### config.mk
export PLATFORM = ihp-sg13g2
export DESIGN_NAME = video_render_zx
export DESIGN_NICKNAME = d
export VERILOG_FILES = /design/src/rtl/video_render_zx.sv
export SDC_FILE = /design/constraint.sdc
export NUM_CORES = 1
export LEC_CHECK = 0
export BUFFER_PORTS_ARGS = -buffer_cell sg13g2_buf_2
export CORE_MARGIN = 24
export CORE_UTILIZATION = 45
export DETAILED_ROUTE_END_ITERATION = 10
export GPL_TIMING_DRIVEN = 0
export PLACE_DENSITY = 0.64
export SYNTH_ARGS = -nofsm -noshare
export SYNTH_HDL_FRONTEND = slang
export SYNTH_SLANG_ARGS = --single-unit
### constraint.sdc
create_clock -name clk -period 1.6 [get_ports clk]
set_input_delay 0.08 -clock clk [delete_from_list [all_inputs] [get_ports clk]]
set_output_delay 0.08 -clock clk [all_outputs]
set_load 0.01 [all_outputs]
### src/rtl/video_render_zx.sv
// video_render_zx
// Pixel source for the scan-doubler/sync stage. It fetches ZX Spectrum
// screen bytes (bitmap + attribute) from the DRAM arbiter, buffers them in a
// two-group prefetch FIFO, and serialises one 6-bit colour per video cycle.
//
// Ports:
//   clk, rst          system clock, synchronous active-high reset
//   cend              7 MHz video-cycle strobe (one clk wide)
//   line_start        start-of-line pulse from the sync stage
//   vpix              high on the 192 lines that carry pixels
//   int_start         once-per-frame pulse, advances the flash counter
//   border_color      port-FE border colour {G,R,B}
//   fetch_req/addr    read request to the arbiter (screen-relative address)
//   fetch_ack/data    request accepted, read data valid in the same cycle
//   pixel, border     colour outputs {r[1:0],g[1:0],b[1:0]}
//   underrun          pulse when a group load finds the FIFO empty
module video_render_zx #(
   parameter int PIX_DELAY = 52
) (
   input  logic        clk,
   input  logic        rst,
   input  logic        cend,
   input  logic        line_start,
   input  logic        vpix,
   input  logic        int_start,
   input  logic [2:0]  border_color,
   output logic        fetch_req,
   output logic [12:0] fetch_addr,
   input  logic        fetch_ack,
   input  logic [7:0]  fetch_data,
   output logic [5:0]  pixel,
   output logic [5:0]  border,
   output logic        underrun
);

   typedef enum logic [1:0] {IDLE, REQ_BMP, REQ_ATR, PUSH} state_t;

   localparam logic [8:0] FIRST_CEND = 9'(PIX_DELAY);
   localparam logic [8:0] LAST_CEND  = 9'(PIX_DELAY + 255);
   localparam logic [2:0] FIRST_LO   = FIRST_CEND[2:0];

   // Maps a {G,R,B} colour onto the {r,g,b} 2-bit-per-channel output format.
   function automatic logic [5:0] map_colour(input logic [2:0] grb, input logic bright);
      logic [1:0] lvl;
      lvl = bright ? 2'b11 : 2'b10;
      return {grb[1] ? lvl : 2'b00, grb[2] ? lvl : 2'b00, grb[0] ? lvl : 2'b00};
   endfunction

   function automatic logic [5:0] pix_colour(input logic bit_v, input logic [7:0] attr,
                                             input logic flash_on);
      logic [2:0] ink;
      logic [2:0] paper;
      ink   = attr[2:0];
      paper = attr[5:3];
      if (attr[7] && flash_on) begin
         ink   = attr[5:3];
         paper = attr[2:0];
      end
      return map_colour(bit_v ? ink : paper, attr[6]);
   endfunction

   // ---------------------------------------------------------------- fetch
   state_t      state_q;
   logic        req_q;
   logic [12:0] addr_q;
   logic [4:0]  x_q;
   logic [7:0]  y_q;
   logic        act_q;      // line fetch in progress, fewer than 32 groups pushed
   logic [7:0]  bmp_q;
   logic [7:0]  atr_q;

   logic [4:0]  x_inc;
   logic [12:0] bmp_addr;
   logic [12:0] bmp_addr_next;
   logic [12:0] atr_addr;

   assign x_inc         = x_q + 5'd1;
   assign bmp_addr      = {y_q[7:6], y_q[2:0], y_q[5:3], x_q};
   assign bmp_addr_next = {y_q[7:6], y_q[2:0], y_q[5:3], x_inc};
   assign atr_addr      = {3'b110, y_q[7:3], x_q};

   // ---------------------------------------------------------------- FIFO
   logic [15:0] fifo_mem_q [2];
   logic        wr_ptr_q;
   logic        rd_ptr_q;
   logic [1:0]  count_q;
   logic        fifo_empty;
   logic        fifo_full;
   logic [15:0] fifo_dout;
   logic        push;
   logic        pop;

   assign fifo_empty = (count_q == 2'd0);
   assign fifo_full  = (count_q == 2'd2);
   assign fifo_dout  = fifo_mem_q[rd_ptr_q];

   // --------------------------------------------------------------- shifter
   logic [8:0]  cnt_q;
   logic        shf_act_q;
   logic [7:0]  shift_q;
   logic [7:0]  attr_q;
   logic [5:0]  pixel_q;
   logic        underrun_q;
   logic [5:0]  border_q;
   logic [4:0]  flash_q;

   logic [8:0]  cnt_n;
   logic [2:0]  phase_lo;
   logic        in_win;
   logic        load;
   logic [7:0]  load_bmp;
   logic [7:0]  load_atr;

   assign cnt_n    = cnt_q + 9'd1;
   assign phase_lo = cnt_n[2:0] - FIRST_LO;
   assign in_win   = shf_act_q && (cnt_n >= FIRST_CEND);
   assign load     = in_win && (phase_lo == 3'd0);
   assign load_bmp = fifo_empty ? 8'h00 : fifo_dout[7:0];
   assign load_atr = fifo_empty ? 8'h00 : fifo_dout[15:8];

   // A push may share the cycle with a pop when full: the pop frees the slot.
   assign pop  = cend && !line_start && load && !fifo_empty;
   assign push = (state_q == PUSH) && !line_start && (!fifo_full || pop);

   always_ff @(posedge clk) begin
      if (rst) begin
         state_q <= IDLE;
         req_q   <= 1'b0;
         addr_q  <= '0;
         x_q     <= '0;
         y_q     <= '0;
         act_q   <= 1'b0;
         bmp_q   <= '0;
         atr_q   <= '0;
      end else if (line_start) begin
         // A new line always restarts the fetch, abandoning any open request.
         x_q <= '0;
         if (vpix) begin
            state_q <= REQ_BMP;
            req_q   <= 1'b1;
            addr_q  <= {y_q[7:6], y_q[2:0], y_q[5:3], 5'd0};
            act_q   <= 1'b1;
         end else begin
            state_q <= IDLE;
            req_q   <= 1'b0;
            y_q     <= '0;
            act_q   <= 1'b0;
         end
      end else begin
         case (state_q)
            IDLE: begin
               if (act_q && !fifo_full) begin
                  state_q <= REQ_BMP;
                  req_q   <= 1'b1;
                  addr_q  <= bmp_addr;
               end
            end
            REQ_BMP: begin
               if (fetch_ack) begin
                  bmp_q   <= fetch_data;
                  addr_q  <= atr_addr;
                  state_q <= REQ_ATR;
               end
            end
            REQ_ATR: begin
               if (fetch_ack) begin
                  atr_q   <= fetch_data;
                  req_q   <= 1'b0;
                  state_q <= PUSH;
               end
            end
            PUSH: begin
               if (push) begin
                  x_q <= x_inc;
                  if (x_q == 5'd31) begin
                     state_q <= IDLE;
                     act_q   <= 1'b0;
                     y_q     <= (y_q == 8'd191) ? y_q : y_q + 8'd1;
                  end else begin
                     state_q <= REQ_BMP;
                     req_q   <= 1'b1;
                     addr_q  <= bmp_addr_next;
                  end
               end
            end
            default: state_q <= IDLE;
         endcase
      end
   end

   always_ff @(posedge clk) begin
      if (push) begin
         fifo_mem_q[wr_ptr_q] <= {atr_q, bmp_q};
      end
   end

   always_ff @(posedge clk) begin
      if (rst || line_start) begin
         wr_ptr_q <= 1'b0;
         rd_ptr_q <= 1'b0;
         count_q  <= '0;
      end else begin
         if (push) wr_ptr_q <= ~wr_ptr_q;
         if (pop)  rd_ptr_q <= ~rd_ptr_q;
         count_q <= count_q + {1'b0, push} - {1'b0, pop};
      end
   end

   // Pixel counting starts at the first cend after line_start; the window
   // covers cend numbers FIRST_CEND..LAST_CEND, loading every 8th one.
   always_ff @(posedge clk) begin
      if (rst) begin
         cnt_q      <= '0;
         shf_act_q  <= 1'b0;
         shift_q    <= '0;
         attr_q     <= '0;
         pixel_q    <= '0;
         underrun_q <= 1'b0;
      end else begin
         underrun_q <= 1'b0;
         if (line_start) begin
            cnt_q     <= '0;
            shf_act_q <= vpix;
         end else if (cend) begin
            if (in_win) begin
               cnt_q <= cnt_n;
               if (load) begin
                  shift_q    <= {load_bmp[6:0], 1'b0};
                  attr_q     <= load_atr;
                  pixel_q    <= pix_colour(load_bmp[7], load_atr, flash_q[4]);
                  underrun_q <= fifo_empty;
               end else begin
                  shift_q <= {shift_q[6:0], 1'b0};
                  pixel_q <= pix_colour(shift_q[7], attr_q, flash_q[4]);
               end
               if (cnt_n == LAST_CEND) shf_act_q <= 1'b0;
            end else begin
               pixel_q <= '0;
               if (shf_act_q) cnt_q <= cnt_n;
            end
         end
      end
   end

   always_ff @(posedge clk) begin
      if (rst) begin
         border_q <= '0;
         flash_q  <= '0;
      end else begin
         border_q <= map_colour(border_color, 1'b0);
         if (int_start) flash_q <= flash_q + 5'd1;
      end
   end

   assign fetch_req  = req_q;
   assign fetch_addr = addr_q;
   assign pixel      = pixel_q;
   assign border     = border_q;
   assign underrun   = underrun_q;

endmodule

### ihp-sg13g2_excerpts/config.mk
# Some lines of ihp-sg13g2/config.mk
# The design's config.mk overrides what is set with ?=.
export DONT_USE_CELLS += \
sg13g2_lgcp_1 \
sg13g2_sighold \
sg13g2_slgcp_1 \
sg13g2_dfrbp_2
export IO_PLACER_V ?= Metal2
export IO_PLACER_H ?= Metal3
export MIN_ROUTING_LAYER    ?= Metal2
export MAX_ROUTING_LAYER    ?= Metal5
### ihp-sg13g2_excerpts/tech.lef
# Some lines of ihp-sg13g2/lef/sg13g2_tech.lef
LAYER Metal1
  TYPE ROUTING ;
  DIRECTION HORIZONTAL ;
  PITCH 0.42 ;
  WIDTH 0.16 ;
END Metal1
LAYER Metal2
  TYPE ROUTING ;
  DIRECTION VERTICAL ;
  PITCH 0.48 ;
  WIDTH 0.20 ;
END Metal2
LAYER Metal3
  TYPE ROUTING ;
  DIRECTION HORIZONTAL ;
  PITCH 0.42 ;
  WIDTH 0.20 ;
END Metal3
LAYER Metal4
  TYPE ROUTING ;
  DIRECTION VERTICAL ;
  PITCH 0.48 ;
  WIDTH 0.20 ;
END Metal4
LAYER Metal5
  TYPE ROUTING ;
  DIRECTION HORIZONTAL ;
  PITCH 0.42 ;
  WIDTH 0.20 ;
END Metal5
# Some lines of ihp-sg13g2/lef/sg13g2_stdcell.lef
SITE CoreSite
  CLASS CORE ;
  SIZE 0.48 BY 3.78 ;
END CoreSite
### ihp-sg13g2_excerpts/setRC.tcl
# Some lines of ihp-sg13g2/setRC.tcl
# kohm/um and pF/um, for estimates until the routed wires are extracted.
set_layer_rc -layer Metal2 -resistance 2.53519E-03 -capacitance 1.69121E-04
set_layer_rc -layer Metal3 -resistance 1.54329E-03 -capacitance 1.82832E-04
set_layer_rc -layer Metal4 -resistance 6.31424E-04 -capacitance 1.66454E-04
set_layer_rc -layer Metal5 -resistance 6.84051E-04 -capacitance 8.57431E-05
set_wire_rc -signal -resistance 2.07259E-03 -capacitance 1.73072E-04
set_wire_rc -clock -resistance 2.48603E-03 -capacitance 1.44812E-04
### ihp-sg13g2_excerpts/cells.lib
/* Parts of the Liberty data used for synthesis and timing (excerpt, values as in the source). It
   holds, for a selection of cell families, the type with the most total area after synthesis. It
   also covers part of the worst setup path after synthesis. Delay tables are given for some arcs of
   that path. Where several tables fit an arc's edges, the slowest sets its delay; tables that set
   no delay on this path are left out. Everything else is left out. */
/* ihp-sg13g2/lib/sg13g2_stdcell_typ_1p20V_25C.lib */
library (sg13g2_stdcell_typ_1p20V_25C) {
  delay_model : table_lookup;
  capacitive_load_unit (1,pf);
  leakage_power_unit : "1pW";
  time_unit : "1ns";
  voltage_unit : "1V";
  input_threshold_pct_fall : 50;
  input_threshold_pct_rise : 50;
  nom_temperature : 25;
  nom_voltage : 1.2;
  output_threshold_pct_fall : 50;
  output_threshold_pct_rise : 50;
  slew_lower_threshold_pct_fall : 20;
  slew_lower_threshold_pct_rise : 20;
  slew_upper_threshold_pct_fall : 80;
  slew_upper_threshold_pct_rise : 80;
  operating_conditions (sg13g2_stdcell_typ_1p20V_25C) {
    process : 1;
    temperature : 25;
    voltage : 1.2;
  }
  lu_table_template (TIMING_DELAY_7x7ds1) {
    variable_1 : input_net_transition;
    variable_2 : total_output_net_capacitance;
  }
  cell (sg13g2_a21oi_1) {
    area : 9.072;
    cell_leakage_power : 114.477;
    pin (Y) {
      direction : "output";
      function : "!((A1*A2)+B1)";
    }
    pin (A1) {
      direction : "input";
      capacitance : 0.00301392;
      rise_capacitance : 0.00298592;
      fall_capacitance : 0.00304192;
    }
    pin (A2) {
      direction : "input";
      capacitance : 0.00304949;
      rise_capacitance : 0.00309582;
      fall_capacitance : 0.00300316;
    }
    pin (B1) {
      direction : "input";
      capacitance : 0.00287829;
      rise_capacitance : 0.0029488;
      fall_capacitance : 0.00280779;
    }
  }
  cell (sg13g2_a21oi_2) {
    area : 14.5152;
    pin (Y) {
      direction : "output";
      function : "!((A1*A2)+B1)";
      timing () {
        related_pin : "B1";
        timing_sense : negative_unate;
        timing_type : combinational;
        when : "(A1 * !A2)";
        cell_fall (TIMING_DELAY_7x7ds1) {
          index_1 ("0.0186, 0.0966, 0.174, 0.3294, 0.6408, 1.263, 2.5074");
          index_2 ("0.001, 0.0468, 0.078, 0.1296, 0.216, 0.36, 0.6");
          values ( \
            "0.0200406, 0.0739098, 0.108519, 0.165749, 0.261548, 0.421173, 0.687107", \
            "0.0394624, 0.119988, 0.157618, 0.216028, 0.3119, 0.471491, 0.737727", \
            "0.0497939, 0.154382, 0.198627, 0.262377, 0.360806, 0.520725, 0.786384", \
            "0.0622819, 0.205823, 0.262563, 0.340039, 0.450943, 0.616969, 0.883554", \
            "0.0789811, 0.281389, 0.358929, 0.461097, 0.599113, 0.792207, 1.0768", \
            "0.099006, 0.385669, 0.496649, 0.637281, 0.824483, 1.07112, 1.41148", \
            "0.121856, 0.518817, 0.680443, 0.886036, 1.14591, 1.48727, 1.9311" \
          );
        }
      }
    }
    pin (A1) {
      direction : "input";
      capacitance : 0.00581304;
      rise_capacitance : 0.00575811;
      fall_capacitance : 0.00586796;
    }
    pin (A2) {
      direction : "input";
      capacitance : 0.00608028;
      rise_capacitance : 0.00617136;
      fall_capacitance : 0.0059892;
    }
    pin (B1) {
      direction : "input";
      capacitance : 0.00564011;
      rise_capacitance : 0.00578165;
      fall_capacitance : 0.00549856;
    }
  }
  cell (sg13g2_buf_8) {
    area : 23.5872;
    pin (X) {
      direction : "output";
      function : "A";
      timing () {
        related_pin : "A";
        timing_sense : positive_unate;
        timing_type : combinational;
        cell_rise (TIMING_DELAY_7x7ds1) {
          index_1 ("0.0186, 0.0966, 0.174, 0.3294, 0.6408, 1.263, 2.5074");
          index_2 ("0.001, 0.1872, 0.312, 0.5184, 0.864, 1.44, 2.4");
          values ( \
            "0.0558704, 0.128711, 0.172578, 0.244419, 0.365035, 0.565099, 0.898737", \
            "0.0936785, 0.167695, 0.211413, 0.283443, 0.403843, 0.604508, 0.938082", \
            "0.118276, 0.194256, 0.23788, 0.309986, 0.430223, 0.630608, 0.964049", \
            "0.153844, 0.234287, 0.277558, 0.348997, 0.468887, 0.668695, 1.00243", \
            "0.202884, 0.292883, 0.335451, 0.406911, 0.526009, 0.725633, 1.05896", \
            "0.269509, 0.377137, 0.419155, 0.489546, 0.608051, 0.806617, 1.13888", \
            "0.359444, 0.487487, 0.536873, 0.606497, 0.725066, 0.923544, 1.25452" \
          );
        }
      }
    }
    pin (A) {
      direction : "input";
      capacitance : 0.00856578;
      rise_capacitance : 0.00870885;
      fall_capacitance : 0.00842272;
    }
  }
  cell (sg13g2_dfrbpq_1) {
    area : 48.9888;
    cell_leakage_power : 510.516;
    pin (Q) {
      direction : "output";
      function : "IQ";
    }
    pin (CLK) {
      direction : "input";
      capacitance : 0.00276968;
      rise_capacitance : 0.00296935;
      fall_capacitance : 0.00253673;
    }
    pin (D) {
      direction : "input";
      capacitance : 0.00141962;
      rise_capacitance : 0.00140953;
      fall_capacitance : 0.00142972;
    }
    pin (RESET_B) {
      direction : "input";
      capacitance : 0.00508666;
      rise_capacitance : 0.00509659;
      fall_capacitance : 0.00507838;
    }
    ff (IQ,IQN) {
      clear : "RESET_B'";
      clocked_on : "CLK";
      next_state : "D";
    }
  }
  cell (sg13g2_mux2_1) {
    area : 18.144;
    cell_leakage_power : 246.339;
    pin (X) {
      direction : "output";
      function : "(!S*A0)+(S*A1)";
    }
    pin (A0) {
      direction : "input";
      capacitance : 0.00278055;
      rise_capacitance : 0.00282301;
      fall_capacitance : 0.00273808;
    }
    pin (A1) {
      direction : "input";
      capacitance : 0.00288461;
      rise_capacitance : 0.0029269;
      fall_capacitance : 0.00284232;
    }
    pin (S) {
      direction : "input";
      capacitance : 0.00505031;
      rise_capacitance : 0.00509659;
      fall_capacitance : 0.00500403;
    }
  }
  cell (sg13g2_nand2_1) {
    area : 7.2576;
    cell_leakage_power : 81.2456;
    pin (Y) {
      direction : "output";
      function : "!(A*B)";
    }
    pin (A) {
      direction : "input";
      capacitance : 0.00288593;
      rise_capacitance : 0.00292764;
      fall_capacitance : 0.00284422;
    }
    pin (B) {
      direction : "input";
      capacitance : 0.00297812;
      rise_capacitance : 0.00309603;
      fall_capacitance : 0.0028602;
    }
  }
  cell (sg13g2_or4_1) {
    area : 14.5152;
    pin (X) {
      direction : "output";
      function : "(A+B+C+D)";
      timing () {
        related_pin : "C";
        timing_sense : positive_unate;
        timing_type : combinational;
        cell_fall (TIMING_DELAY_7x7ds1) {
          index_1 ("0.0186, 0.0966, 0.174, 0.3294, 0.6408, 1.263, 2.5074");
          index_2 ("0.001, 0.0234, 0.039, 0.0648, 0.108, 0.18, 0.3");
          values ( \
            "0.166238, 0.252877, 0.294672, 0.356589, 0.454799, 0.615515, 0.882243", \
            "0.191865, 0.279143, 0.320768, 0.382448, 0.481033, 0.642073, 0.908289", \
            "0.213231, 0.301363, 0.343039, 0.405562, 0.50387, 0.664672, 0.931329", \
            "0.247228, 0.338341, 0.380683, 0.443769, 0.542969, 0.704174, 0.971078", \
            "0.297217, 0.393971, 0.437515, 0.501449, 0.600507, 0.762731, 1.03029", \
            "0.365647, 0.474943, 0.520786, 0.586176, 0.686071, 0.84759, 1.11574", \
            "0.463388, 0.592386, 0.643482, 0.712625, 0.816076, 0.978397, 1.24595" \
          );
        }
      }
    }
    pin (A) {
      direction : "input";
      capacitance : 0.00258785;
      rise_capacitance : 0.00260102;
      fall_capacitance : 0.00257468;
    }
    pin (B) {
      direction : "input";
      capacitance : 0.00249715;
      rise_capacitance : 0.00253225;
      fall_capacitance : 0.00246206;
    }
    pin (C) {
      direction : "input";
      capacitance : 0.00246439;
      rise_capacitance : 0.00251537;
      fall_capacitance : 0.00241342;
    }
    pin (D) {
      direction : "input";
      capacitance : 0.00238229;
      rise_capacitance : 0.00248657;
      fall_capacitance : 0.00227801;
    }
  }
}
==> Cells and area after synthesis, for the excerpt's cell types <==
{ "synth_cells_by_type": {"columns": ["cell", "n", "total_area_um2"], "rows": [
  ["dfrbpq_1", 123, 6025.6],
  ["mux2_1", 58, 1052.4],
  ["nand2_1", 94, 682.2],
  ["a21oi_1", 57, 517.1],
  ["buf_8", 8, 188.7],
  ["or4_1", 5, 72.6],
  ["a21oi_2", 3, 43.5],
  ["types not in the excerpt (30)", 303, 2924.7],
  ["all cells", 651, 11506.8]
]} }

==> Worst setup path after synthesis, arc by arc <==
No wires, ideal clock.
{ "synth_path_start": {"path_kind": "reg2reg", "launch_clk_at_ns": 0.0000} }
{ "synth_path_arcs": {"columns": ["cell", "arc", "edge_in_out", "input_transition_ns", "load_pF", "cell_delay_ns", "out_arrival_ns"], "rows": [
  ["dfrbpq_1", "CLK to Q", "rise to rise", 0.0000, 0.0087, 0.1698, 0.1698],
  ["buf_8", "A to X", "rise to rise", 0.0467, 0.0207, 0.0772, 0.2470],
  ["and2_1", "B to X", "rise to rise", 0.0251, 0.0087, 0.0972, 0.3442],
  ["buf_8", "A to X", "rise to rise", 0.0487, 0.0299, 0.0818, 0.4260],
  ["nand4_1", "C to Y", "rise to fall", 0.0296, 0.0143, 0.1887, 0.6148],
  ["a221oi_1", "A2 to Y", "fall to rise", 0.1925, 0.0058, 0.2169, 0.8316],
  ["a21oi_2", "B1 to Y", "rise to fall", 0.1482, 0.0217, 0.0899, 0.9216],
  ["or4_1", "C to X", "fall to fall", 0.0912, 0.0030, 0.1980, 1.1196],
  ["a21oi_1", "A1 to Y", "fall to rise", 0.0424, 0.0014, 0.0572, 1.1768]
]} }
{ "synth_path_end": {"arrival_time_ns": 1.1768, "t_required_ns": 1.4738, "path_slack_ns": 0.2970} }

==> impl_results.md <==
* Transition time at the pin with the least slew margin at 0.521 ns
* Weighted congestion at the end of routability-driven global placement at 0.504
* Period utilization at a little over nine tenths
* FF-to-FF path depth at 9
* Crit path from: cnt_q[2]
* Highest Clock Rate at 0.661 GHz
* Signal arrival time at the worst endpoint at between 1.5 and 2 ns
* Routed Wire Length at 23,200 um
* Max Root-Sink Buffers at 3
* Number of global-route vias before repair at ~5,400
* Biggest area contributors in the synthesized netlist: dfrbpq_1, mux2_1, nand2_1
* Number of antenna violations at the first check in global routing at 0
* Register clock-pin slew on the reported worst setup and hold paths at 0.02 ns
* Clock Tree Root: buf_8
* Hold Crit Depth at 5
* Fin util at 60.6%
* Type of the most critical hold path: input port to flop
* Violations in the final reports: max-fanout violations
* Overall routing resource usage at 7.31%
* Half-perimeter wire length after detailed placement at 17,000 um
* Count of H-tree levels built during CTS at 5
* Max Transition Viols Final at 0
* Worst voltage drop across the vdd grid at roughly 6.7 mV
* Clock Skew at 0.00716 ns
* Final ANT Viol Nets at 0
* Cell accounting for the most synthesized area: dfrbpq_1
* Congestion Overflow GR at 0
* Vias at ~5,200
* Data required time at the worst endpoint at 1.85 ns
* Post-synth design cell area at 11,500 um2
* Top cell type's share of synthesized area at 52.4%
* Placed Area at 13,000 um2
* # clock sinks at approximately 120
* Detailed-router iteration count before antenna repair at 4
* Die Footprint at 43,200 um2
* Reg-to-reg startpoint: cnt_q[2]
* Part of the power in combinational logic at 3.0%
* Detail-routed via count per cell at roughly 5.6
* Average wire per cell in the routed design at 24.9 um
* Fin area at roughly 15,000 um2
* Post-synth cell types at 37
* Fraction of final layout cells sized beyond drive strength 1 at between 15 and 20%
* Prevailing post-synth register cell: dfrbpq_1
* Hold violation count in the final report at 0
* Share of total power in the clock network at 48.0%
* Leakage power summed over all cells at 0.704 uW
* Total Power at 8620 uW
* First-pass GRT wire length at around 36,000 um
* Syn Area/Cell at 17.7 um2
* Max-fanout violation count at 1
* Diodes inserted at 0
* Height of the chip at 208 um
* Maximum net fanout on the critical path at 8
* Width of the die at 208 um
* Row Count at 41
* I/O Pins at 45
* Sequential share of power at 48.9%
* Category of the worst setup path launch point: flop
* Post-placement worst setup slack at -0.465 ns
* Port bufs at 40
* Hold Crit Start: rst
* Share of total power consumed by net switching at 15.6%
* P&R area growth vs syn at 30.5%
* Max_cap viols at 0
* Number of well-tap cells placed at 0
* Synthesized flop and latch total at about 120
* Standard cell core area at 24,800 um2
* Time the worst path needs with I/O delays and setup at 1.51 ns
* Total DRC errors in the routed layout at 0
* Internal portion of total power at 7280 uW
* Drt first-iter violations at roughly 210
* Count of yosys warnings during synthesis at 1
* TritonCTS clock tree: built
* Number of nets in the layout at 947
* Register area share after synthesis at 52.4%
* Final worst slack at a little under 0.09 ns
* Clock Latency Late Sink at 0.37 ns
* Net switching power at 1340 uW
* Flop-to-flop setup slack at just under 0.09 ns
* Initial core utilization at 46.5%
* Worst relative slew slack at about 79%
* Power per Cell Area at 574 nW/um2
* Setup repair after global routing missed its margin: yes
* Pin count of the biggest net entering global routing at 17
* Critical path capture point type: flop
* Count of endpoints failing setup in the final report at 0
* Number of cells produced by synthesis at 651
* Cts bufs inserted at 49
* Result of the run: finished, violations left
* Class of the most critical setup path: flop to flop
layout make-up:
cell class,instances,area (um2)
buffer,47,552
sequential,123,6030
inverter,9,50.8
clock buffer,49,1500
tie,126,914
fill,1300,9760
multi-input combinational,468,4910
timing repair buffer,105,1030
clock inverter,5,27.2
cells in the final DEF, fill, tap and decap left out, types with 8 or more instances in the layout:
master	Yosys	routed
a21oi_1	57	56
and3_1	8	8
buf_1	31	67
buf_16	1	17
buf_2	5	53
buf_8	8	43
dfrbpq_1	123	123
dlygate4sd3_1	0	14
inv_1	8	13
mux2_1	58	58
nand2_1	94	93
nand2b_1	18	17
nand3_1	13	13
nand3b_1	13	13
nand4_1	10	10
nor2_1	58	56
nor2b_1	20	20
nor3_1	24	19
o21ai_1	30	30
tiehi	1	123
xnor2_1	13	13
xor2_1	13	13
worst max-delay path: stages, from the launching register on:
cell and delay (ns):
dfrbpq_1 0.19, buf_8 0.09, nand4_1 0.10, buf_2 0.12, or4_1 0.20, a22oi_1 0.17
buf_1 0.22, nor3_1 0.14, a22oi_1 0.12, nand2_1 0.07
registers in the layout, summed over array words and instances (netlist names), named ones only:
name	flops
fifo_mem_q	32
fetch_addr	13
cnt_q	9
atr_q	8
attr_q	8
bmp_q	8
y_q	8
shift_q	7
pixel	6
flash_q	5
x_q	5
border	3
count_q	2
state_q	2
act_q	1
fetch_req	1
rd_ptr_q	1
shf_act_q	1
underrun	1
wr_ptr_q	1
cell usage after synthesis, types with 2 or more instances:
| library cell | number |
|---|---|
| dfrbpq_1 | 123 |
| nand2_1 | 94 |
| mux2_1 | 58 |
| nor2_1 | 58 |
| a21oi_1 | 57 |
| buf_1 | 31 |
| o21ai_1 | 30 |
| nor3_1 | 24 |
| nor2b_1 | 20 |
| nand2b_1 | 18 |
| nand3_1 | 13 |
| nand3b_1 | 13 |
| xnor2_1 | 13 |
| xor2_1 | 13 |
| nand4_1 | 10 |
| and3_1 | 8 |
| buf_8 | 8 |
| inv_1 | 8 |
| and2_1 | 7 |
| nor4_1 | 6 |
| buf_2 | 5 |
| or4_1 | 5 |
| a221oi_1 | 4 |
| a22oi_1 | 4 |
| buf_4 | 4 |
| a21oi_2 | 3 |
| and4_1 | 2 |
| nor2_2 | 2 |
| nor3_2 | 2 |
layer usage:
metal | wire length, um | GRT usage (%) | up-vias
Metal5 | 0 | 0 | -
Metal4 | 864 | 0.0103 | 0
Metal3 | 10600 | 12.0 | 128
Metal2 | 11700 | 17.8 | 2347
Metal1 | - | - | 2766
cell families after synthesis:
family,synth area share (%)
and+or+nand+nor,21.5
DFF,52.4
AOI/OAI and AO/OA,8.23
muxes,9.15
buffers and inverters,5.33
xor gates and xnor gates,3.28
other,0.126
worst paths after layout:
| kind | endpoint |
|---|---|
| max | pixel[0] |
| min | y_q[1] |
| max reg2reg | pixel[0] |
| min reg2reg | pixel[1] |
per-stage QoR:
step	TNS, ns	hold WS (ns)	instances
after floorplan	0	0.170	775
after global placement	0	0.236	815
after detailed placement	-10.98	0.238	843
after CTS	0	0.00817	926
after global routing	-0.00798	0.0249	932
final	0	0.0269	932
power groups by stage:
stage	Combinational (uW)	Sequential (uW)	Clock [uW]
2_1_floorplan	147	4250	0
3_3_place_gp	216	4250	0
3_5_place_dp	227	4250	0
4_1_cts	252	4220	4190
5_1_grt	290	4220	4350
6_report	261	4220	4140
timing repair:
item                                    in CTS  in global routing
hold buffers                                14                  0
pin swaps                                    4                  9
gates resized for setup                     10                 18
endpoints found under the hold margin       22                  0
endpoints found under the setup margin      61                 53
setup buffers                               15                  8
Note: power is estimated with default switching activity, not from simulation.
